Note: the PDK is modified. The flow below ran on ASAP7 with modified .lib files, in which the cells' delays, pin capacitances and power were randomly rescaled. The results are therefore not those of the original ASAP7. The other PDK files (.lef, .gds, wire RC) are unchanged.

**config.mk**
```make
export PLATFORM = asap7
export DESIGN_NAME = nixie_frame_tx_flat
export DESIGN_NICKNAME = d
export VERILOG_FILES = /design/src/rtl/nixie_pkg.sv /design/src/rtl/nixie_frame_tx_if.sv /design/src/rtl/nixie_pwm_gen.sv /design/src/rtl/nixie_frame_tx.sv /design/src/flat_wrapper.sv
export SDC_FILE = /design/constraint.sdc
export NUM_CORES = 1
export LEC_CHECK = 0
export BUFFER_PORTS_ARGS = -buffer_cell BUFx2_ASAP7_75t_R
export CAP_MARGIN = 20
export CORE_MARGIN = 1
export CORE_UTILIZATION = 55
export CORNER = TC
export DETAILED_ROUTE_END_ITERATION = 8
export PLACE_DENSITY = 0.79
export RECOVER_POWER = 50
export SYNTH_ARGS = -nofsm -noshare
export SYNTH_HDL_FRONTEND = slang
export SYNTH_SLANG_ARGS = --single-unit
export TC_NLDM_LIB_FILES = /design/modified/asap7sc7p5t_AO_RVT_TT_nldm_211120.lib /design/modified/asap7sc7p5t_INVBUF_RVT_TT_nldm_220122.lib /design/modified/asap7sc7p5t_OA_RVT_TT_nldm_211120.lib /design/modified/asap7sc7p5t_SIMPLE_RVT_TT_nldm_211120.lib /design/modified/asap7sc7p5t_SEQ_RVT_TT_nldm_220123.lib
```
**constraint.sdc**
```tcl
# times in ps, capacitances in fF
create_clock -name clk -period 1110 [get_ports clk]
set_clock_uncertainty 20 [all_clocks]
set_input_delay 55.5 -clock clk [delete_from_list [all_inputs] [get_ports clk]]
set_output_delay 55.5 -clock clk [all_outputs]
set_load 1 [all_outputs]
```
**src/rtl/nixie_pkg.sv**
```systemverilog
// Shared constants and state encoding for the IN-14 tube frame transmitter.
package nixie_pkg;

    localparam int FRAME_W   = 72;
    localparam int GAP_SLOTS = 1;
    localparam int IDX_W     = $clog2(FRAME_W);

    typedef enum logic [1:0] {
        IDLE    = 2'd0,
        SHIFT_A = 2'd1,
        GAP     = 2'd2,
        SHIFT_B = 2'd3
    } tx_state_t;

endpackage

```
**src/rtl/nixie_frame_tx_if.sv**
```systemverilog
// Frame-pair handshake between the display controller (master) and the transmitter (slave).
interface nixie_frame_tx_if;
    import nixie_pkg::*;

    logic [FRAME_W-1:0] frame_a;
    logic [FRAME_W-1:0] frame_b;
    logic               frame_valid;
    logic               frame_ready;

    modport master (
        output frame_a,
        output frame_b,
        output frame_valid,
        input  frame_ready
    );

    modport slave (
        input  frame_a,
        input  frame_b,
        input  frame_valid,
        output frame_ready
    );
endinterface

```
**src/rtl/nixie_pwm_gen.sv**
```systemverilog
// Free-running bank-select PWM; duty is shadowed at each counter wrap.
module nixie_pwm_gen #(
    parameter int PWM_W = 8
) (
    input  logic             clk,
    input  logic             rst,
    input  logic [PWM_W-1:0] duty_a,
    output logic             pwm_next
);

    logic [PWM_W-1:0] count_reg;
    logic [PWM_W-1:0] shadow_reg;
    logic [PWM_W-1:0] count_next;
    logic [PWM_W-1:0] shadow_next;

    // pwm_next is the nominal level for the cycle after the coming edge, so a
    // parent that registers it stays aligned with count_reg.
    always_comb begin
        count_next  = count_reg + PWM_W'(1);
        shadow_next = (count_next == '0) ? duty_a : shadow_reg;
        pwm_next    = (count_next < shadow_next);
    end

    always_ff @(posedge clk) begin
        if (rst) begin
            count_reg  <= '0;
            shadow_reg <= '0;
        end else begin
            count_reg  <= count_next;
            shadow_reg <= shadow_next;
        end
    end

endmodule

```
**src/rtl/nixie_frame_tx.sv**
```systemverilog
// Serialises a bank A / bank B frame pair MSB-first to the tube CPLD and drives bank PWM/blanking.
module nixie_frame_tx
    import nixie_pkg::*;
#(
    parameter int CLK_DIV = 4,
    parameter int PWM_W   = 8
) (
    input  logic              clk,
    input  logic              rst,
    nixie_frame_tx_if.slave   frame_if,
    input  logic [PWM_W-1:0]  duty_a,
    input  logic              blank,
    output logic              busy,
    output logic              tube_clk,
    output logic              tube_data,
    output logic              tube_sel,
    output logic              tube_pwm,
    output logic              tube_en
);

    localparam int               PH_W       = (2 * CLK_DIV > 2) ? $clog2(2 * CLK_DIV) : 1;
    localparam logic [PH_W-1:0]  PH_LAST    = PH_W'(2 * CLK_DIV - 1);
    localparam logic [PH_W-1:0]  PH_RISE    = PH_W'(CLK_DIV - 1);
    localparam logic [IDX_W-1:0] FRAME_LAST = IDX_W'(FRAME_W - 1);
    localparam logic [IDX_W-1:0] GAP_LAST   = IDX_W'(GAP_SLOTS - 1);

    tx_state_t          state_reg;
    logic [PH_W-1:0]    phase_reg;
    logic [IDX_W-1:0]   idx_reg;
    logic [FRAME_W-1:0] shift_a_reg;
    logic [FRAME_W-1:0] shift_b_reg;
    logic               frame_ready_reg;
    logic               busy_reg;
    logic               tube_clk_reg;
    logic               tube_data_reg;
    logic               tube_sel_reg;
    logic               tube_pwm_reg;
    logic               tube_en_reg;
    logic               pwm_next;
    logic               slot_end;
    logic               clk_rise;

    nixie_pwm_gen #(
        .PWM_W (PWM_W)
    ) u_pwm (
        .clk      (clk),
        .rst      (rst),
        .duty_a   (duty_a),
        .pwm_next (pwm_next)
    );

    assign slot_end = (phase_reg == PH_LAST);
    assign clk_rise = (phase_reg == PH_RISE);

    // tube_pwm defaults to the nominal waveform; states that rewrite the
    // displayed register force the other bank onto the tubes instead.
    always_ff @(posedge clk) begin
        if (rst) begin
            state_reg       <= IDLE;
            phase_reg       <= '0;
            idx_reg         <= '0;
            shift_a_reg     <= '0;
            shift_b_reg     <= '0;
            frame_ready_reg <= 1'b0;
            busy_reg        <= 1'b0;
            tube_clk_reg    <= 1'b0;
            tube_data_reg   <= 1'b0;
            tube_sel_reg    <= 1'b0;
            tube_pwm_reg    <= 1'b0;
            tube_en_reg     <= 1'b0;
        end else begin
            tube_en_reg  <= ~blank;
            tube_pwm_reg <= pwm_next;
            case (state_reg)
                IDLE: begin
                    frame_ready_reg <= 1'b1;
                    if (frame_if.frame_valid && frame_ready_reg) begin
                        state_reg       <= SHIFT_A;
                        frame_ready_reg <= 1'b0;
                        busy_reg        <= 1'b1;
                        phase_reg       <= '0;
                        idx_reg         <= '0;
                        tube_sel_reg    <= 1'b1;
                        tube_data_reg   <= frame_if.frame_a[FRAME_W-1];
                        shift_a_reg     <= {frame_if.frame_a[FRAME_W-2:0], 1'b0};
                        shift_b_reg     <= frame_if.frame_b;
                        tube_pwm_reg    <= 1'b0;
                    end
                end
                SHIFT_A: begin
                    tube_pwm_reg <= 1'b0;
                    if (slot_end) begin
                        phase_reg    <= '0;
                        tube_clk_reg <= 1'b0;
                        if (idx_reg == FRAME_LAST) begin
                            state_reg     <= GAP;
                            idx_reg       <= '0;
                            tube_sel_reg  <= 1'b0;
                            tube_data_reg <= 1'b0;
                            tube_pwm_reg  <= pwm_next;
                        end else begin
                            idx_reg       <= idx_reg + IDX_W'(1);
                            tube_data_reg <= shift_a_reg[FRAME_W-1];
                            shift_a_reg   <= {shift_a_reg[FRAME_W-2:0], 1'b0};
                        end
                    end else begin
                        phase_reg <= phase_reg + PH_W'(1);
                        if (clk_rise) begin
                            tube_clk_reg <= 1'b1;
                        end
                    end
                end
                GAP: begin
                    // No rising edge here: the CPLD gets a quiet slot to switch registers.
                    if (slot_end) begin
                        phase_reg <= '0;
                        if (idx_reg == GAP_LAST) begin
                            state_reg     <= SHIFT_B;
                            idx_reg       <= '0;
                            tube_data_reg <= shift_b_reg[FRAME_W-1];
                            shift_b_reg   <= {shift_b_reg[FRAME_W-2:0], 1'b0};
                            tube_pwm_reg  <= 1'b1;
                        end else begin
                            idx_reg <= idx_reg + IDX_W'(1);
                        end
                    end else begin
                        phase_reg <= phase_reg + PH_W'(1);
                    end
                end
                SHIFT_B: begin
                    tube_pwm_reg <= 1'b1;
                    if (slot_end) begin
                        phase_reg    <= '0;
                        tube_clk_reg <= 1'b0;
                        if (idx_reg == FRAME_LAST) begin
                            state_reg     <= IDLE;
                            idx_reg       <= '0;
                            busy_reg      <= 1'b0;
                            tube_data_reg <= 1'b0;
                            tube_pwm_reg  <= pwm_next;
                        end else begin
                            idx_reg       <= idx_reg + IDX_W'(1);
                            tube_data_reg <= shift_b_reg[FRAME_W-1];
                            shift_b_reg   <= {shift_b_reg[FRAME_W-2:0], 1'b0};
                        end
                    end else begin
                        phase_reg <= phase_reg + PH_W'(1);
                        if (clk_rise) begin
                            tube_clk_reg <= 1'b1;
                        end
                    end
                end
                default: begin
                    state_reg <= IDLE;
                end
            endcase
        end
    end

    assign frame_if.frame_ready = frame_ready_reg;
    assign busy                 = busy_reg;
    assign tube_clk             = tube_clk_reg;
    assign tube_data            = tube_data_reg;
    assign tube_sel             = tube_sel_reg;
    assign tube_pwm             = tube_pwm_reg;
    assign tube_en              = tube_en_reg;

endmodule

```
**src/flat_wrapper.sv**
```systemverilog
// flat-port wrapper written by rule: the top's interface ports become plain ports
module nixie_frame_tx_flat import nixie_pkg::*;
#(
    parameter int CLK_DIV = 4,
    parameter int PWM_W   = 8
)
  (clk, rst, duty_a, blank, busy, tube_clk, tube_data, tube_sel, tube_pwm, tube_en, frame_if_frame_a, frame_if_frame_b, frame_if_frame_valid, frame_if_frame_ready);
  nixie_frame_tx_if frame_if_i ();
  input  logic clk;
  input  logic rst;
  input  logic [PWM_W-1:0] duty_a;
  input  logic blank;
  output logic busy;
  output logic tube_clk;
  output logic tube_data;
  output logic tube_sel;
  output logic tube_pwm;
  output logic tube_en;
  input wire logic [$bits(frame_if_i.frame_a)-1:0] frame_if_frame_a;
  input wire logic [$bits(frame_if_i.frame_b)-1:0] frame_if_frame_b;
  input wire logic [$bits(frame_if_i.frame_valid)-1:0] frame_if_frame_valid;
  output wire logic [$bits(frame_if_i.frame_ready)-1:0] frame_if_frame_ready;
  assign frame_if_i.frame_a = frame_if_frame_a;
  assign frame_if_i.frame_b = frame_if_frame_b;
  assign frame_if_i.frame_valid = frame_if_frame_valid;
  assign frame_if_frame_ready = frame_if_i.frame_ready;
  nixie_frame_tx #(.CLK_DIV(CLK_DIV), .PWM_W(PWM_W)) u_core (.clk(clk), .rst(rst), .frame_if(frame_if_i), .duty_a(duty_a), .blank(blank), .busy(busy), .tube_clk(tube_clk), .tube_data(tube_data), .tube_sel(tube_sel), .tube_pwm(tube_pwm), .tube_en(tube_en));
endmodule
```
**asap7_excerpts/config.mk**
```make
# Some lines of asap7/config.mk
# A value set with ?= is a default, which the design's own settings replace.
export DONT_USE_CELLS          = *x1p*_ASAP7* *xp*_ASAP7*
export DONT_USE_CELLS          += SDF* ICG*
export IO_PLACER_H             ?= M4
export IO_PLACER_V             ?= M5
export MIN_ROUTING_LAYER       ?= M2
export MIN_CLK_ROUTING_LAYER   ?= M4
export MAX_ROUTING_LAYER       ?= M7
```
**asap7_excerpts/tech.lef**
```lef
# Some lines of asap7/lef/asap7_tech_1x_201209.lef
LAYER M1
  TYPE ROUTING ;
  DIRECTION VERTICAL ;
  PITCH 0.036 ;
  WIDTH 0.018 ;
END M1
LAYER M2
  TYPE ROUTING ;
  DIRECTION HORIZONTAL ;
  WIDTH 0.018 ;
  PITCH 0.045 0.036 ;
END M2
LAYER M3
  TYPE ROUTING ;
  DIRECTION VERTICAL ;
  PITCH 0.036 ;
  WIDTH 0.018 ;
END M3
LAYER M4
  TYPE ROUTING ;
  DIRECTION HORIZONTAL ;
  PITCH 0.048 ;
  WIDTH 0.024 ;
END M4
LAYER M5
  TYPE ROUTING ;
  DIRECTION VERTICAL ;
  PITCH 0.048 ;
  WIDTH 0.024 ;
END M5
LAYER M6
  TYPE ROUTING ;
  DIRECTION HORIZONTAL ;
  PITCH 0.064 ;
  WIDTH 0.032 ;
END M6
LAYER M7
  TYPE ROUTING ;
  DIRECTION VERTICAL ;
  PITCH 0.064 ;
  WIDTH 0.032 ;
  TYPE ROUTING ;
  DIRECTION VERTICAL ;
END M7
# Some lines of asap7/lef/asap7sc7p5t_28_R_1x_220121a.lef
SITE asap7sc7p5t
  CLASS CORE ;
  SIZE 0.054 BY 0.270 ;
END asap7sc7p5t
```
**asap7_excerpts/setRC.tcl**
```tcl
# Some lines of asap7/setRC.tcl
# kohm/um and fF/um, for estimates until the routed wires are extracted.
set_layer_rc -layer M2 -resistance 4.62311E-02 -capacitance 1.84542E-01
set_layer_rc -layer M3 -resistance 3.63251E-02 -capacitance 1.53955E-01
set_layer_rc -layer M4 -resistance 2.03083E-02 -capacitance 1.89434E-01
set_layer_rc -layer M5 -resistance 1.93005E-02 -capacitance 1.71593E-01
set_layer_rc -layer M6 -resistance 1.18619E-02 -capacitance 1.76146E-01
set_layer_rc -layer M7 -resistance 1.25311E-02 -capacitance 1.47030E-01
set_wire_rc -signal -resistance 3.23151E-02 -capacitance 1.73323E-01
set_wire_rc -clock -resistance 5.13971E-02 -capacitance 1.44549E-01
```
**asap7_excerpts/modified/cells.lib**
```liberty
/* modified .lib (not the original values) */
/* An excerpt, not the whole library; the values are the modified ones that the flow read. Cells:
   for some kinds of gate, the type with the most total area after synthesis of run 1. Some cells of
   the worst setup path after layout of run 1 are included. Some of that path's arcs have their
   delay table, with only the index points near the path's slews and loads. Of an arc's conditions,
   only those that set its delay on the path are kept. The other tables are samples, cut to their
   first index points. All files have the units and conditions of the first. Other cells, attributes
   and tables are omitted. */
/* /design/modified/asap7sc7p5t_AO_RVT_TT_nldm_211120.lib (modified) */
library (asap7sc7p5t_AO_RVT_TT_nldm_211120) {
  delay_model : table_lookup;
  capacitive_load_unit (1,ff);
  leakage_power_unit : "1pW";
  time_unit : "1ps";
  voltage_unit : "1V";
  input_threshold_pct_fall : 50;
  input_threshold_pct_rise : 50;
  nom_voltage : 0.7;
  output_threshold_pct_fall : 50;
  output_threshold_pct_rise : 50;
  slew_lower_threshold_pct_fall : 10;
  slew_lower_threshold_pct_rise : 10;
  slew_upper_threshold_pct_fall : 90;
  slew_upper_threshold_pct_rise : 90;
  lu_table_template (delay_template_7x7_x1) {
    variable_1 : input_net_transition;
    variable_2 : total_output_net_capacitance;
  }
  power_lut_template (power_template_7x7_x1) {
    variable_1 : input_transition_time;
    variable_2 : total_output_net_capacitance;
  }
  cell (AOI211x1_ASAP7_75t_R) {
    area : 0.17496;
    leakage_power () {
      value : 89.8689;
    }
    pin (Y) {
      direction : output;
      function : "(!A1 * !B * !C) + (!A2 * !B * !C)";
      timing () {
        related_pin : "B";
        timing_sense : negative_unate;
        timing_type : combinational;
        when : "(!A1 * A2 * !C)";
        cell_rise (delay_template_7x7_x1) {
          index_1 ("20, 40");
          index_2 ("0.72, 1.44, 2.88");
          values ( \
            "29.3795, 36.9765, 51.7993", \
            "35.5411, 44.6468, 60.7045" \
          );
        }
      }
      internal_power () {
        related_pin : "C";
        when : "(!A1 * !A2 * !B)";
        rise_power (power_template_7x7_x1) {
          index_1 ("5, 10, 20");
          index_2 ("0.72, 1.44");
          values ( \
            "0.237368, 0.240484", \
            "0.231563, 0.234569", \
            "0.226758, 0.23" \
          );
        }
      }
    }
    pin (A1) {
      direction : input;
      capacitance : 0.829566;
      rise_capacitance : 0.821495;
      fall_capacitance : 0.829566;
    }
    pin (A2) {
      direction : input;
      capacitance : 0.914109;
      rise_capacitance : 0.898167;
      fall_capacitance : 0.914109;
    }
    pin (B) {
      direction : input;
      capacitance : 0.889479;
      rise_capacitance : 0.875633;
      fall_capacitance : 0.889479;
    }
    pin (C) {
      direction : input;
      capacitance : 0.973832;
      rise_capacitance : 0.973832;
      fall_capacitance : 0.973145;
    }
  }
}
/* /design/modified/asap7sc7p5t_INVBUF_RVT_TT_nldm_220122.lib (modified) */
library (asap7sc7p5t_INVBUF_RVT_TT_nldm_211120) {
  lu_table_template (delay_template_7x7_x1) {
    variable_1 : input_net_transition;
    variable_2 : total_output_net_capacitance;
  }
  cell (BUFx2_ASAP7_75t_R) {
    area : 0.0729;
    leakage_power () {
      value : 156.89;
    }
    pin (Y) {
      direction : output;
      function : "A";
    }
    pin (A) {
      direction : input;
      capacitance : 0.603735;
      rise_capacitance : 0.603735;
      fall_capacitance : 0.60368;
    }
  }
  cell (BUFx3_ASAP7_75t_R) {
    area : 0.08748;
    pin (Y) {
      direction : output;
      function : "A";
      timing () {
        related_pin : "A";
        timing_sense : positive_unate;
        timing_type : combinational;
        cell_fall (delay_template_7x7_x1) {
          index_1 ("40, 80, 160");
          index_2 ("23.04, 46.08");
          values ( \
            "100.921, 147.926", \
            "118.457, 165.482", \
            "142.656, 189.747" \
          );
        }
      }
    }
    pin (A) {
      direction : input;
      capacitance : 0.711437;
      rise_capacitance : 0.711437;
      fall_capacitance : 0.71141;
    }
  }
  cell (INVx1_ASAP7_75t_R) {
    area : 0.04374;
    leakage_power () {
      value : 90.5511;
    }
    pin (Y) {
      direction : output;
      function : "!A";
      timing () {
        related_pin : "A";
        timing_sense : negative_unate;
        timing_type : combinational;
        cell_rise (delay_template_7x7_x1) {
          index_1 ("5, 10, 20");
          index_2 ("0.72, 1.44");
          values ( \
            "8.28858, 11.8095", \
            "10.4392, 13.9391", \
            "13.9118, 18.3223" \
          );
        }
      }
    }
    pin (A) {
      direction : input;
      capacitance : 0.619928;
      rise_capacitance : 0.619928;
      fall_capacitance : 0.619647;
    }
  }
}
/* /design/modified/asap7sc7p5t_OA_RVT_TT_nldm_211120.lib (modified) */
library (asap7sc7p5t_OA_RVT_TT_nldm_211120) {
  lu_table_template (delay_template_7x7_x1) {
    variable_1 : input_net_transition;
    variable_2 : total_output_net_capacitance;
  }
  power_lut_template (power_template_7x7_x1) {
    variable_1 : input_transition_time;
    variable_2 : total_output_net_capacitance;
  }
  cell (OA211x2_ASAP7_75t_R) {
    area : 0.11664;
    leakage_power () {
      value : 255.098;
    }
    pin (Y) {
      direction : output;
      function : "(A1 * B * C) + (A2 * B * C)";
      timing () {
        related_pin : "B";
        timing_sense : positive_unate;
        timing_type : combinational;
        when : "(A1 * A2 * C)";
        cell_fall (delay_template_7x7_x1) {
          index_1 ("80, 160, 320");
          index_2 ("1.44, 2.88");
          values ( \
            "114.067, 121.615", \
            "153.322, 161.886", \
            "209.927, 219.741" \
          );
        }
      }
      internal_power () {
        related_pin : "C";
        when : "(!A1 * A2 * B)";
        rise_power (power_template_7x7_x1) {
          index_1 ("5, 10");
          index_2 ("1.44, 2.88, 5.76");
          values ( \
            "0.191574, 0.197866, 0.205906", \
            "0.189567, 0.196001, 0.204594" \
          );
        }
      }
    }
    pin (A1) {
      direction : input;
      capacitance : 0.600353;
      rise_capacitance : 0.594241;
      fall_capacitance : 0.600353;
    }
    pin (A2) {
      direction : input;
      capacitance : 0.635797;
      rise_capacitance : 0.635481;
      fall_capacitance : 0.635797;
    }
    pin (B) {
      direction : input;
      capacitance : 0.484389;
      rise_capacitance : 0.484389;
      fall_capacitance : 0.476685;
    }
    pin (C) {
      direction : input;
      capacitance : 0.497478;
      rise_capacitance : 0.497478;
      fall_capacitance : 0.486903;
    }
  }
}
/* /design/modified/asap7sc7p5t_SIMPLE_RVT_TT_nldm_211120.lib (modified) */
library (asap7sc7p5t_SIMPLE_RVT_TT_nldm_211120) {
  lu_table_template (delay_template_7x7_x1) {
    variable_1 : input_net_transition;
    variable_2 : total_output_net_capacitance;
  }
  cell (AND3x1_ASAP7_75t_R) {
    area : 0.08748;
    leakage_power () {
      value : 157.186;
    }
    pin (Y) {
      direction : output;
      function : "(A * B * C)";
    }
    pin (A) {
      direction : input;
      capacitance : 0.725399;
      rise_capacitance : 0.724595;
      fall_capacitance : 0.725399;
    }
    pin (B) {
      direction : input;
      capacitance : 0.680208;
      rise_capacitance : 0.680208;
      fall_capacitance : 0.665554;
    }
    pin (C) {
      direction : input;
      capacitance : 0.679317;
      rise_capacitance : 0.679317;
      fall_capacitance : 0.663311;
    }
  }
  cell (AND3x2_ASAP7_75t_R) {
    area : 0.10206;
    pin (Y) {
      direction : output;
      function : "(A * B * C)";
      timing () {
        related_pin : "B";
        timing_sense : positive_unate;
        timing_type : combinational;
        cell_fall (delay_template_7x7_x1) {
          index_1 ("10, 20, 40");
          index_2 ("5.76, 11.52, 23.04");
          values ( \
            "37.5075, 50.9436, 77.3035", \
            "42.658, 55.9063, 82.4655", \
            "51.4818, 64.94, 91.3136" \
          );
        }
      }
    }
    pin (A) {
      direction : input;
      capacitance : 0.726263;
      rise_capacitance : 0.724674;
      fall_capacitance : 0.726263;
    }
    pin (B) {
      direction : input;
      capacitance : 0.67749;
      rise_capacitance : 0.67749;
      fall_capacitance : 0.663424;
    }
    pin (C) {
      direction : input;
      capacitance : 0.71846;
      rise_capacitance : 0.71846;
      fall_capacitance : 0.703395;
    }
  }
  cell (NAND2x1_ASAP7_75t_R) {
    area : 0.08748;
    leakage_power () {
      value : 83.0243;
    }
    pin (Y) {
      direction : output;
      function : "(!A) + (!B)";
      timing () {
        related_pin : "B";
        timing_sense : negative_unate;
        timing_type : combinational;
        cell_fall (delay_template_7x7_x1) {
          index_1 ("160, 320");
          index_2 ("1.44, 2.88, 5.76");
          values ( \
            "30.0813, 43.4657, 63.628", \
            "35.8795, 53.8505, 81.6037" \
          );
        }
      }
    }
    pin (A) {
      direction : input;
      capacitance : 1.0595;
      rise_capacitance : 1.0595;
      fall_capacitance : 1.02075;
    }
    pin (B) {
      direction : input;
      capacitance : 1.05965;
      rise_capacitance : 1.05806;
      fall_capacitance : 1.05965;
    }
  }
  cell (NOR2x1_ASAP7_75t_R) {
    area : 0.08748;
    leakage_power () {
      value : 109.144;
    }
    pin (Y) {
      direction : output;
      function : "(!A * !B)";
      timing () {
        related_pin : "A";
        timing_sense : negative_unate;
        timing_type : combinational;
        cell_rise (delay_template_7x7_x1) {
          index_1 ("5, 10");
          index_2 ("0.72, 1.44, 2.88");
          values ( \
            "17.2828, 22.5074, 32.7999", \
            "20.0828, 25.3486, 35.6946" \
          );
        }
      }
    }
    pin (A) {
      direction : input;
      capacitance : 1.27173;
      rise_capacitance : 1.22395;
      fall_capacitance : 1.27173;
    }
    pin (B) {
      direction : input;
      capacitance : 1.29182;
      rise_capacitance : 1.29182;
      fall_capacitance : 1.28868;
    }
  }
  cell (OR3x1_ASAP7_75t_R) {
    area : 0.08748;
    leakage_power () {
      value : 149.168;
    }
    pin (Y) {
      direction : output;
      function : "(A) + (B) + (C)";
      timing () {
        related_pin : "A";
        timing_sense : positive_unate;
        timing_type : combinational;
        cell_rise (delay_template_7x7_x1) {
          index_1 ("5, 10");
          index_2 ("0.72, 1.44");
          values ( \
            "21.9528, 27.0022", \
            "24.7177, 29.7576" \
          );
        }
      }
    }
    pin (A) {
      direction : input;
      capacitance : 0.603339;
      rise_capacitance : 0.603339;
      fall_capacitance : 0.6012;
    }
    pin (B) {
      direction : input;
      capacitance : 0.564123;
      rise_capacitance : 0.552578;
      fall_capacitance : 0.564123;
    }
    pin (C) {
      direction : input;
      capacitance : 0.564415;
      rise_capacitance : 0.551792;
      fall_capacitance : 0.564415;
    }
  }
  cell (XNOR2x2_ASAP7_75t_R) {
    area : 0.16038;
    leakage_power () {
      value : 205.787;
    }
    pin (Y) {
      direction : output;
      function : "(A * B) + (!A * !B)";
      timing () {
        related_pin : "A";
        timing_sense : positive_unate;
        timing_type : combinational;
        when : "B";
        cell_rise (delay_template_7x7_x1) {
          index_1 ("5, 10, 20");
          index_2 ("1.44, 2.88");
          values ( \
            "21.8972, 25.5927", \
            "23.0518, 26.7467", \
            "25.2998, 28.9825" \
          );
        }
      }
    }
    pin (A) {
      direction : input;
      capacitance : 1.17691;
      rise_capacitance : 1.17176;
      fall_capacitance : 1.17691;
    }
    pin (B) {
      direction : input;
      capacitance : 1.13782;
      rise_capacitance : 1.13782;
      fall_capacitance : 1.01128;
    }
  }
}
/* /design/modified/asap7sc7p5t_SEQ_RVT_TT_nldm_220123.lib (modified) */
library (asap7sc7p5t_SEQ_RVT_TT_nldm_220123) {
  lu_table_template (delay_template_7x7) {
    variable_1 : input_net_transition;
    variable_2 : total_output_net_capacitance;
  }
  power_lut_template (passive_power_template_7x1) {
    variable_1 : input_transition_time;
  }
  cell (DFFHQNx1_ASAP7_75t_R) {
    area : 0.2916;
    leakage_power () {
      value : 333.119;
    }
    pin (QN) {
      direction : output;
      function : "IQN";
    }
    pin (CLK) {
      direction : input;
      capacitance : 0.588673;
      rise_capacitance : 0.588339;
      fall_capacitance : 0.588673;
      internal_power () {
        when : "(!D * !QN)";
        fall_power (passive_power_template_7x1) {
          index_1 ("5, 10");
          values ( \
            "0.499238, 0.496252" \
          );
        }
      }
    }
    pin (D) {
      direction : input;
      capacitance : 0.692939;
      rise_capacitance : 0.692939;
      fall_capacitance : 0.689075;
    }
    ff (IQN,IQNN) {
      clocked_on : "CLK";
      next_state : "!D";
    }
  }
  cell (DFFHQNx3_ASAP7_75t_R) {
    area : 0.32076;
    pin (QN) {
      direction : output;
      function : "IQN";
      timing () {
        related_pin : "CLK";
        timing_sense : non_unate;
        timing_type : rising_edge;
        cell_rise (delay_template_7x7) {
          index_1 ("20, 40");
          index_2 ("46.08, 92.16");
          values ( \
            "141.543, 203.888", \
            "147.039, 209.384" \
          );
        }
      }
    }
    pin (CLK) {
      direction : input;
      capacitance : 0.589325;
      rise_capacitance : 0.589325;
      fall_capacitance : 0.58899;
    }
    pin (D) {
      direction : input;
      capacitance : 0.692763;
      rise_capacitance : 0.692763;
      fall_capacitance : 0.689408;
    }
    ff (IQN,IQNN) {
      clocked_on : "CLK";
      next_state : "!D";
    }
  }
}
```
Results with the modified .lib:
# Use of the excerpt's cells after synthesis of run 1
# synth_cells_by_type
cell	n	total_area_um2
DFFHQNx1	178	51.905
AOI211x1	143	25.019
OA211x2	144	16.796
NAND2x1	150	13.122
BUFx2	68	4.957
AND3x1	17	1.487
OR3x1	17	1.487
INVx1	29	1.268
NOR2x1	12	1.050
BUFx3	10	0.875
XNOR2x2	3	0.481
AND3x2	1	0.102
types not in the excerpt (22)	106	12.072
total	878	130.622

# Slew, load and delay along the final worst setup path of run 1
# With extracted wires. A load is pins plus wire; the timer also models wire resistance, so a delay can differ from the table's value at that load.
# layout_path_start
kind	flip-flop to flip-flop
launch_clock_arrival_ps	183.3
# layout_arcs
cell	arc	edge_in_out	input_wire_delay_ps	input_slew_ps	fanout	load_cap_fF	arc_delay_ps	t_out_ps
DFFHQNx3	CLK->QN	rise->rise	0.0	38.3	53	51.56	147.2	330.5
NAND2x1	B->Y	rise->fall	6.9	183.7	5	4.41	56.2	393.6
AO21x1	B->Y	fall->fall	0.2	76.7	5	3.84	82.1	475.9
AND2x2	B->Y	fall->fall	0.2	57.0	4	3.79	55.4	531.6
AND3x2	B->Y	fall->fall	0.4	31.3	33	21.78	79.0	611.0
BUFx3	A->Y	fall->fall	3.8	121.1	39	26.00	133.2	748.0
OA211x2	B->Y	fall->fall	10.2	133.3	1	1.28	139.3	897.4
AOI211x1	B->Y	fall->rise	0.2	35.6	1	1.10	38.8	936.4
BUFx2	A->Y	rise->rise	0.1	157.0	1	0.97	80.9	1017.5
# layout_capture
arrival_time_ps	1017.6
t_required_ps	1253.5
slack_ps	235.9

Results with the modified .lib:
==> results by group, run 1 <==
Run status
  – Outcome: finished with violations
  – Violated checks: max-slew violations

Yosys
  – Post-synth top area cell: DFFHQNx1
  – Post-synthesis cell type count: 34
  – Synthesis warning total: 1
  – Syn nets: ~1000
  – Synth area leaders: DFFHQNx1 (40%), AOI211x1 (19%), OA211x2 (13%)
  – Area share of the largest cell type after synthesis: between 30 and 40%
  – Sequential share of the synthesized area: between 30 and 40%
  – Syn Inst Count: 878
  – Synthesized area per cell: about 0.15 um^2
  – #FFs+latches synth: approximately 180
  – Synth Cell Area: ~130 um^2

Timing
  – Max-slew headroom: -105%
  – Hold_ws: a little under 8 ps
  – Worst slew pin tran: 656 ps
  – Max-slew violations: 133
  – Fmax: 1.14 GHz
  – Fin. Hold Viols: 0
  – Unrepaired setup endpoints after global routing: no
  – Setup Viol. Count Final: 0
  – Setup TNS: 0 ps
  – Fin crit share: 78.7%
  – Final Critical Period: between 800 and 900 ps

Routing
  – Via density: roughly 7.1
  – Routed Antenna Nets: 0
  – Drt total wl: a little under 3000 um
  – DRC Markers: 0
  – DR pass1 iterations: 4
  – DR iter-0 viols: approximately 300
  – Via count: about 10000
  – Avg WL per Cell: slightly below 2 um

Clocking
  – Clock root cell: BUFx4
  – Num CTS Buffers: 17
  – Resize count post-CTS: 0
  – Count of hold buffers inserted by post-cts repair: between 200 and 250
  – Clk buf depth: 2
  – Worst-Skew Late Latency: ~180 ps
  – Sink Count: 178
  – CTS tree: built
  – Clk pin slew, worst setup/hold paths: around 38 ps
  – Postcts setup bufs: 0
  – CTS H-tree depth: 4

Die
  – Die height: between 15 and 20 um
  – DIE WIDTH: approximately 17 um
  – Placeable Area: between 200 and 250 um^2
  – Num ports: 163
  – FP Rows: 56
  – Starting Density: about 56%
  – DIE AREA: just over 300 um^2

Final layout
  – Finished Layout Cells: between 1000 and 1500
  – Util after Layout: between 70 and 80%
  – Register area: slightly above 50 um^2
  – Final #Nets: 1513
  – Max FFs per register: 72
  – Ant diodes: 0
  – Commonest non-fill, non-tap cell in the layout: BUFx2
  – Commonest non-fill, non-tap cells in the layout: BUFx2 (536), DFFHQNx1 (177), NAND2x1 (150)
  – Fillers: between 900 and 1000
  – Share of cells above drive strength 1: a little under three fifths
  – Layout area overhead: 32.5%
  – Area of the multi-input gates: slightly above 70 um^2

Job
  – MaxCap Viol Count: 0

Placement
  – Cell total after placement: 1079
  – HPWL Detailed: around 1600 um
  – Port bufs: 162
  – GP Congestion: approximately 0.55

Pwr
  – Clk pwr share: between 30 and 40%
  – Sequential share of power: 42.0%
  – Pwr Density: roughly 2900 nW/um^2
  – Leakage power: between 150 and 200 nW
  – Combinational power share: roughly 26%
  – Maximum VDD drop: 1.65 mV
  – Sw Ratio: about a third
  – Internal power: between 0.3 and 0.4 mW
  – P_sw: approximately 0.17 mW

Critical path
  – Worst path cell trace: NAND2x1, AO21x1, AND2x2, AND3x2, BUFx3, OA211x2, AOI211x1, BUFx2
  – Critical Path AT: slightly above 1000 ps
  – Reg2reg end: u_core.shift_a_reg[36]$_SDFFE_PP0P_
  – Worst Setup End Kind: register
  – Critical path's slowest cell: DFFHQNx3
  – Req. time, crit path: about 1300 ps
  – Critical path type: reg -> reg
  – WP buf/inv: 2
  – R2R cell count: 8
  – Max incr delay on CP: 147 ps
  – Worst setup SP type: register
  – CP max FO: 53
  – Reg-to-reg setup timing slack: 236 ps
  – CP top delay family: compound AO/OA/AOI/OAI gates
  – Reg2Reg Launch Point: u_core.state_reg[1]$_SDFFE_PP0P_

Global route
  – M3 Use GR: about a fifth
  – GRT busiest layer: M2
  – M4 usage: under 10%
  – Number of global-route vias before repair: about 9400
  – Total gr overflow: 0
  – GRT Util Overall: 10.4%
  – First-pass GRT wire length: approximately 4300 um
  – M2 usage: between 20 and 25%
  – Largest net degree at the start of global routing: 73

Min path
  – Worst Hold Class: in -> reg
  – Worst Hold End: u_core.shift_a_reg[1]$_SDFFE_PP0P_
  – Worst Hold Depth: 6
  – Hold Path Origin: frame_if_frame_a[0]
==> how the worst max path moves through the flow <==
stage,start,to,slack [ps],cells after the start
final,u_core.state_reg[1]$_SDFFE_PP0P_,u_core.shift_a_reg[36]$_SDFFE_PP0P_,236,8
after detailed placement,u_core.state_reg[1]$_SDFFE_PP0P_,u_core.shift_a_reg[27]$_SDFFE_PP0P_,336,7
after CTS,u_core.state_reg[1]$_SDFFE_PP0P_,u_core.shift_a_reg[37]$_SDFFE_PP0P_,276,8
after global placement,u_core.state_reg[1]$_SDFFE_PP0P_,u_core.shift_a_reg[39]$_SDFFE_PP0P_,352,7
after global routing,u_core.state_reg[1]$_SDFFE_PP0P_,u_core.shift_a_reg[36]$_SDFFE_PP0P_,208,8
after floorplan,u_core.idx_reg[0]$_SDFFE_PP0P_,u_core.shift_b_reg[49]$_SDFFE_PP0P_,519,8
==> worst min-delay path: cells and delay by family <==
| kind | cells | cell delay, ps |
|---|---|---|
| AOI/OAI and AO/OA | 1 | 19 |
| buffers and inverters | 4 | 122 |
| and+or+nand+nor | 1 | 31 |
==> routing by layer <==
metal | up-vias | routed length (um)
M2 | 5610 | 1040
M1 | 4200 | -
M7 | - | 0
M3 | 543 | 1560
M4 | 112 | 225
M6 | 0 | 0
M5 | 0 | 99
==> cell usage after synthesis <==
cell type / instances
AND3x2: 1
XOR2x2: 3
AOI21x1: 10
BUFx2: 68
AOI221x1: 1
OR2x6: 1
NOR3x1: 3
OA221x2: 1
OA211x2: 144
OR5x1: 1
INVx1: 29
AND2x2: 15
AND4x1: 5
AND3x1: 17
DFFHQNx1: 178
OR2x2: 6
BUFx3: 10
XNOR2x2: 3
AND5x1: 1
OR4x1: 7
NOR2x1: 12
OAI21x1: 9
OAI22x1: 1
OR3x1: 17
BUFx6f: 8
AO21x1: 13
AO221x1: 3
OA21x2: 12
NAND3x1: 3
AOI211x1: 143
AND4x2: 1
OA22x2: 1
OR5x2: 1
NAND2x1: 150
==> cell families (layout without fill, tap and decap cells) <==
group / count (synthesis) / after routing / synth area share, %
flip-flops: 178 / 178 / 39.7
AO/OA/AOI/OAI: 338 / 338 / 36.4
XOR/XNOR: 6 / 6 / 0.737
buffers and inverters: 115 / 606 / 6.33
AND/OR/NAND/NOR: 241 / 241 / 16.8
==> area by class of cell <==
cell class	count	area share (%)
multi-input combinational	585	40.7
timing repair buffer	546	23.3
tap	112	1.89
sequential	178	30.0
clock buffer	17	1.95
clock inverter	14	1.49
inverter	29	0.733
==> through the flow <==
stage                     worst slack, ps  cell area (um^2)  total power [mW]
after floorplan                       519               131             0.300
after global placement                352               140             0.316
after detailed placement              336               140             0.316
after CTS                             276               163             0.484
after global routing                  208               173             0.511
final                                 236               173             0.497
==> power groups by stage <==
stage                     Sequential (mW)  Clock, mW  Combinational [mW]
after global placement              0.216          0              0.0999
after detailed placement            0.216          0               0.100
after CTS                           0.208      0.161               0.115
final                               0.209      0.160               0.128
after global routing                0.210      0.167               0.134
after floorplan                     0.213          0              0.0867
Power figures use the tool's default switching activity.
==> run 2, diff against run 1 <==
Settings changed: ABC_AREA from default to 1, PLACE_DENSITY 0.79 to 0.78.
Clock period 1110 ps to 860 ps, I/O delays scaled along.
Results with the modified .lib:
==> run 2 against run 1 <==
The flow finishes with violations (max-capacitance violations, max-slew violations). Sequential share of layout area down 4.5 points. Global-route usage increased by 0.082 points. Sequential power grew 85%. Hold slack worse by 4.4 ps. Power grew to 2.7 times the previous value. Setup slack got worse by 170 ps. Combinational power rose to 5.9 times the previous value. Die area up 18%. Register-to-register slack worse by 170 ps. Clock power is 31% higher. Critical path depth rose by 7. First-iteration DRC count shrank 32%.
==> results by group, run 2 <==
Clocking
  – Clock root cell: BUFx4
  – Clk buf depth: 2 (unchanged)
  – Worst-Skew Late Latency: 188 ps (+4 ps)
  – CTS H-tree depth: 4 (unchanged)
  – Resize count post-CTS: 0 (unchanged)
  – Clk pin slew, worst setup/hold paths: 41 ps (+2 ps)
  – CTS tree: built
  – Num CTS Buffers: 17 (unchanged)
  – Sink Count: 178 (unchanged)

Timing
  – Fmax: 1.26 GHz (+9.9%)
  – Final Critical Period: 796 ps (-78.4 ps)
  – Max-slew violations: 273 (+110%)
  – Unrepaired setup endpoints after global routing: no
  – Setup TNS: 0 ps (unchanged)
  – Max-slew headroom: -113% (-7.7 points)
  – Setup Viol. Count Final: 0 (unchanged)
  – Fin. Hold Viols: 0 (unchanged)
  – Worst slew pin tran: 681 ps (+24.7 ps)
  – Fin crit share: 92.5% (+14 points)
  – Post-route worst setup slack: 64.3 ps (-172 ps)

Pwr
  – Pwr Density: 6650 nW/um^2 (+130%)
  – Leakage power: 214 nW (+18%)
  – Maximum VDD drop: 2.96 mV (+79%)
  – Power Total: 1.35 mW (+170%)

Yosys
  – Synthesis warning total: 1 (unchanged)
  – Post-synthesis cell type count: 27 (-21%)
  – Synth area leaders: DFFHQNx1 (33%), NAND2x1 (16%), OAI21x1 (11%)
  – Largest family of logic cells by synthesized area: simple AND/OR/NAND/NOR gates
  – Post-synthesis async set-or-reset flop share: 0% (unchanged)
  – Post-synth top area cell: DFFHQNx1
  – Area share of the largest cell type after synthesis: 33.1% (-6.6 points)
  – #FFs+latches synth: 178 (unchanged)
  – Syn Inst Count: 1385 (+58%)
  – Commonest register cell after synthesis: DFFHQNx1
  – Fraction of synthesized cell area in xor and xnor cells: 0.922% (+0.19 points)
  – Post-synth top cells: NAND2x1 (294), INVx1 (264), DFFHQNx1 (178)
  – Adder-Cell Fraction of Synth Area: 0.0838% (+0.084 points)
  – Most common cell in the netlist: NAND2x1
  – Post-synthesis compound-gate area fraction: 20.8% (-16 points)
  – Simple-gate share of the synthesized area: 31.3% (+14 points)
  – Syn nets: 1541 (+49%)
  – Sequential share of the synthesized area: 33.1% (-6.6 points)
  – Synthesized area per cell: 0.113 um^2 (-24%)
  – Synth Cell Area: 157 um^2 (+20%)

Critical path
  – Critical path type: reg -> reg
  – Reg2reg end: u_core.shift_b_reg[20]$_SDFFE_PP0P_
  – WP buf/inv: 7 (+5)
  – Critical Path AT: 944 ps (-74 ps)
  – Worst path cell trace: NAND2x2, AO21x2, INVx1, AO21x1, INVx1, NAND2x1, AO21x1, INVx1, NAND2x2, BUFx3, OR2x2, NAND3x1, BUFx2, INVx2, BUFx2
  – Reg-to-reg setup timing slack: 64 ps (-172 ps)
  – Reg2Reg Launch Point: u_core.state_reg[1]$_SDFFE_PP0P_
  – Max incr delay on CP: 123 ps (-24 ps)
  – Req. time, crit path: 1008 ps (-246 ps)
  – Critical path's slowest cell: DFFHQNx3
  – Worst Setup End Kind: register
  – CP max FO: 31 (-42%)
  – R2R cell count: 15 (+7)
  – Worst setup SP type: register
  – Most frequent cell on the critical path: INVx1
  – CP top delay family: buffers and inverters

Die
  – DIE AREA: 356 um^2 (+18%)
  – Num ports: 163 (unchanged)
  – DIE WIDTH: 18.9 um (+8.4%)
  – Starting Density: 55.7% (-0.63 points)
  – Die height: 18.9 um (+8.4%)
  – FP Rows: 62 (+11%)
  – Placeable Area: 281 um^2 (+21%)

Routing
  – DR pass1 iterations: 4 (unchanged)
  – Via count: 12400 (+19%)
  – Drt total wl: 3150 um (+7.9%)
  – DRC Markers: 0 (unchanged)
  – Via density: 6.02 (-15%)
  – Avg WL per Cell: 1.53 um (-23%)
  – DR iter-0 viols: 200 (-32%)
  – Routed Antenna Nets: 0 (unchanged)

Min path
  – Hold Path Origin: frame_if_frame_a[11]
  – Worst Hold Class: in -> reg
  – Worst Hold End: u_core.shift_a_reg[12]$_SDFFE_PP0P_
  – Worst Hold Depth: 8 (+2)

Final layout
  – Ant diodes: 0 (unchanged)
  – Fillers: 1179 (+22%)
  – Area of the multi-input gates: 83.0 um^2 (+18%)
  – Share of cells above drive strength 1: 40.7% (-15 points)
  – Register area: 51.9 um^2 (unchanged)
  – Final #Nets: 2083 (+38%)
  – Layout Cell Area excl Fill: 203 um^2 (+18%)
  – Commonest non-fill, non-tap cell in the layout: BUFx2
  – Max FFs per register: 72 (unchanged)
  – Commonest non-fill, non-tap cells in the layout: BUFx2 (595), NAND2x1 (294), INVx1 (263)
  – Layout area overhead: 30.0%

Global route
  – Total gr overflow: 0 (unchanged)
  – GRT Util Overall: 10.5% (+0.082 points)
  – Largest net degree at the start of global routing: 81 (+11%)
  – Number of global-route vias before repair: 11900 (+26%)
  – First-pass GRT wire length: 5150 um (+20%)

Placement
  – GP Congestion: 0.531 (-4.0%)
  – Dpl ws: 165 ps (-172 ps)
  – HPWL Detailed: 1730 um (+8.1%)
  – Port bufs: 162 (unchanged)
  – Post-DP Area: 167 um^2 (+19%)

Job
  – MaxCap Viol Count: 1 (+1)

Run status
  – Violated checks: max-capacitance violations, max-slew violations
  – Outcome: finished with violations
## run 2: cell count changes after synthesis, sizes merged, moves of 7 or more
cell    before  now
INV         29  312
AO21        13  159
NAND2      150  296
AOI211     143    0
OA211      144    2
OAI21        9  143
NAND3        3   89
OR2          7   75
AND3        18    3
AND2        15    5
NOR2        12    3
OR4          7    0
## run 2: layout make-up
| cell class | instances | area share (%) |
|---|---|---|
| clock buffer | 17 | 1.66 |
| inverter | 312 | 7.06 |
| tap | 124 | 1.78 |
| multi-input combinational | 813 | 40.8 |
| sequential | 178 | 25.5 |
| clock inverter | 15 | 1.29 |
| timing repair buffer | 605 | 21.9 |
## run 2: worst max-delay path by stage
stage	slack [ps]	to	startpoint	depth (start not counted)
2_1_floorplan	315	u_core.shift_b_reg[0]$_SDFFE_PP0P_	u_core.state_reg[0]$_SDFFE_PP0P_	15
3_3_place_gp	172	u_core.shift_a_reg[50]$_SDFFE_PP0P_	u_core.state_reg[1]$_SDFFE_PP0P_	8
3_5_place_dp	165	u_core.shift_a_reg[45]$_SDFFE_PP0P_	u_core.state_reg[1]$_SDFFE_PP0P_	8
4_1_cts	98	u_core.shift_b_reg[19]$_SDFFE_PP0P_	u_core.state_reg[1]$_SDFFE_PP0P_	15
5_1_grt	38	u_core.shift_a_reg[1]$_SDFFE_PP0P_	u_core.state_reg[1]$_SDFFE_PP0P_	10
6_report	64	u_core.shift_b_reg[20]$_SDFFE_PP0P_	u_core.state_reg[1]$_SDFFE_PP0P_	15
## run 2: worst min-delay path, delay by kind of cell
family / cells / cell delay (ps)
AO/OA/AOI/OAI: 2 / 47
buffers and inverters: 5 / 124
AND/OR/NAND/NOR: 1 / 17
## run 2: report_power, final
group | internal, mW | switching [mW] | leakage [nW] | total [mW]
clock | 0.0896 | 0.120 | 9.31 | 0.210
combinational | 0.353 | 0.405 | 146 | 0.758
sequential | 0.322 | 0.0634 | 58.2 | 0.386
total | 0.765 | 0.589 | 214 | 1.35
## run 2: repair_timing
| item | in CTS | in global routing |
|---|---|---|
| hold buffers | 329 | 99 |
| endpoints found under the hold margin | 171 | 55 |
| setup buffers | 0 | 0 |
| setup endpoints to repair | 0 | 0 |
## run 2: layer usage
| layer | vias to the layer above | wire length [um] | global-route usage [%] |
|---|---|---|---|
| M1 | 5288 | - | - |
| M5 | 2 | 105 | 3.27 |
| M7 | - | 2 | 0.0785 |
| M6 | 2 | 0 | 0 |
| M2 | 6449 | 1210 | 23.6 |
| M3 | 580 | 1610 | 21.8 |
| M4 | 95 | 226 | 2.44 |
## run 2: logic make-up (layout without fill, tap and decap cells)
family / after synthesis / in the layout
DFF: 178 / 178
and+or+nand+nor: 484 / 484
buffers and inverters: 394 / 949
xor gates and xnor gates: 9 / 9
adders and majority gates: 1 / 1
AOI/OAI and AO/OA: 319 / 319
## run 2: through the flow
stage          hold slack, ps  std cells  util (%)
6_report                 3.40       2064      72.4
4_1_cts                 -64.2       1965      69.9
3_5_place_dp             57.7       1604      59.3
3_3_place_gp             57.5       1604      59.3
2_1_floorplan            47.4       1385         -
5_1_grt                -0.746       2064      72.4
==> run 3, diff against run 2 <==
==> constraint.sdc (replaced) <==
# times in ps, capacitances in fF
create_clock -name clk -period 860 [get_ports clk]
set_clock_uncertainty 20 [all_clocks]
set_input_delay 172 -clock clk [delete_from_list [all_inputs] [get_ports clk]]
set_output_delay 172 -clock clk [all_outputs]
set_load 1 [all_outputs]
Results with the modified .lib:
==> run 3 against run 2 <==
The flow finishes with violations (max-slew violations). Core utilization is 11 points lower. Clock power hardly changed. Non-clock buffer count is 422 lower. Die area stayed put. Sequential share of layout area is 4.6 points higher. Register-to-register slack better by 70 ps. First-iteration DRC count is 45% higher. Wire length is 22% lower. Combinational power is 10% lower. Via count is 18% lower. Critical path type unchanged.
==> results by group, run 3 (synthesized netlist as in run 2, its figures left out) <==
Run status
  – Outcome: finished with violations
  – Violated checks: max-slew violations

Die
  – Die height: 18.9 um (unchanged)
  – Placeable Area: 281 um^2 (unchanged)
  – Starting Density: 55.7% (unchanged)
  – Num ports: 163 (unchanged)
  – DIE AREA: 356 um^2 (unchanged)
  – DIE WIDTH: 18.9 um (unchanged)
  – FP Rows: 62 (unchanged)

Critical path
  – WP buf/inv: 5 (-2)
  – Req. time, crit path: 1007 ps (about the same)
  – Worst Setup End Kind: register
  – Worst setup SP type: register
  – CP max FO: 26 (-16%)
  – CP top delay family: simple AND/OR/NAND/NOR gates
  – Max incr delay on CP: 124 ps (about the same)
  – Critical path's slowest cell: BUFx3
  – Worst path cell trace: NAND2x1, AO21x1, INVx1, AO21x1, INVx1, NAND2x1, AO21x1, INVx1, NAND2x1, BUFx3, OR2x2, NAND3x1, INVx1
  – Critical Path AT: 873 ps (-71 ps)
  – Most frequent cell on the critical path: INVx1
  – Critical path type: reg -> reg

Timing
  – Final Critical Period: 726 ps (-69.6 ps)
  – Fmax: 1.38 GHz (+9.6%)
  – Setup Viol. Count Final: 0 (unchanged)
  – Unrepaired setup endpoints after global routing: no
  – Max-slew headroom: -36.0% (+77 points)
  – Max-slew violations: 63 (-77%)
  – Hold_ws: 11.2 ps (+7.77 ps)
  – Fin crit share: 84.4% (-8.1 points)
  – Fin. Hold Viols: 0 (unchanged)
  – Worst slew pin tran: 435 ps (-246 ps)
  – Setup TNS: 0 ps (unchanged)

Clocking
  – CTS tree: built
  – Sink Count: 178 (unchanged)
  – Count of hold buffers inserted by post-cts repair: 0 (-100%)
  – Num CTS Buffers: 17 (unchanged)
  – Clk buf depth: 2 (unchanged)
  – CTS H-tree depth: 4 (unchanged)
  – Clock root cell: BUFx4
  – Resize count post-CTS: 0 (unchanged)
  – Postcts setup bufs: 0 (unchanged)
  – Clk pin slew, worst setup/hold paths: 39 ps (about the same)
  – Worst-Skew Late Latency: 188 ps (about the same)

Routing
  – Avg WL per Cell: 1.50 um (-1.6%)
  – DR pass1 iterations: 5 (+1)
  – DR iter-0 viols: 289 (+45%)
  – Drt total wl: 2470 um (-22%)
  – DRC Markers: 0 (unchanged)
  – Routed Antenna Nets: 0 (unchanged)
  – Via density: 6.22 (+3.3%)
  – Via count: 10200 (-18%)

Pwr
  – Leakage power: 179 nW (-16%)
  – Power Total: 1.27 mW (-6.3%)
  – Maximum VDD drop: 3.33 mV (+12%)
  – Pwr Density: 7350 nW/um^2 (+10%)

Final layout
  – Util after Layout: 61.4% (-11 points)
  – Ant diodes: 0 (unchanged)
  – Final #Nets: 1661 (-20%)
  – Layout area overhead: 10.2%
  – Share of cells above drive strength 1: 24.0% (-17 points)
  – Commonest non-fill, non-tap cell in the layout: NAND2x1
  – Fillers: 1553 (+32%)
  – Commonest non-fill, non-tap cells in the layout: NAND2x1 (296), INVx1 (263), DFFHQNx1 (177)
  – Max FFs per register: 72 (unchanged)

Global route
  – GRT Util Overall: 8.66% (-1.9 points)
  – Largest net degree at the start of global routing: 72 (-11%)
  – Number of global-route vias before repair: 10200 (-15%)
  – Total gr overflow: 0 (unchanged)
  – First-pass GRT wire length: 4220 um (-18%)

Placement
  – Port bufs: 162 (unchanged)
  – GP Congestion: 0.516 (-2.8%)
  – HPWL Detailed: 1780 um (+2.8%)

Min path
  – Worst Hold Class: in -> reg

Job
  – MaxCap Viol Count: 0 (-1)
-- run 3: metal layers --
metal	vias up	global-route usage, %	routed length (um)
M7	-	0	0
M6	0	0	0
M5	0	3.03	105
M4	101	2.71	183
M3	390	17.3	1170
M2	5272	19.2	1000
M1	4444	-	-
-- run 3: worst register-to-register path: stages (launching register included) --
cell      delay [ps]
DFFHQNx3          87
NAND2x1           34
AO21x1            71
INVx1             21
AO21x1            33
INVx1             18
NAND2x1           19
AO21x1            41
INVx1             15
NAND2x1          122
BUFx3            134
OR2x2             60
NAND3x1           13
INVx1             20
-- run 3: stage by stage --
step	setup slack, ps	instances	cell area [um^2]
after floorplan	276	1385	157
final	134	1642	173
after global placement	149	1610	167
after detailed placement	140	1610	167
after global routing	106	1642	173
after CTS	208	1642	173
-- run 3: power breakdown --
part	switching (mW)	leakage, nW	internal (mW)	total [mW]
Sequential	0.0595	58.2	0.322	0.382
Clock	0.118	9.30	0.0897	0.207
Combinational	0.380	111	0.299	0.680
Total	0.557	179	0.711	1.27
-- run 3: cell type report --
cell class                 count  area [um^2]  area share [%]
clock buffer                  18         3.44            1.99
sequential                   178         51.9            30.1
clock inverter                14         2.13            1.23
multi-input combinational    813         82.9            48.0
inverter                     312         14.4            8.34
timing repair buffer         183         14.2            8.23
tap                          124         3.62            2.09
-- run 3: final timing paths --
kind / from / endpoint / slack, ps / cells after the start
max: u_core.state_reg[1]$_SDFFE_PP0P_ / u_core.shift_b_reg[56]$_SDFFE_PP0P_ / 134 / 13
min: blank / u_core.tube_en$_SDFF_PP0_ / 11 / 3
max reg2reg: u_core.state_reg[1]$_SDFFE_PP0P_ / u_core.shift_b_reg[56]$_SDFFE_PP0P_ / 134 / 13
min reg2reg: u_core.u_pwm.count_reg[0]$_SDFF_PP0_ / u_core.u_pwm.count_reg[0]$_SDFF_PP0_ / 58 / 2
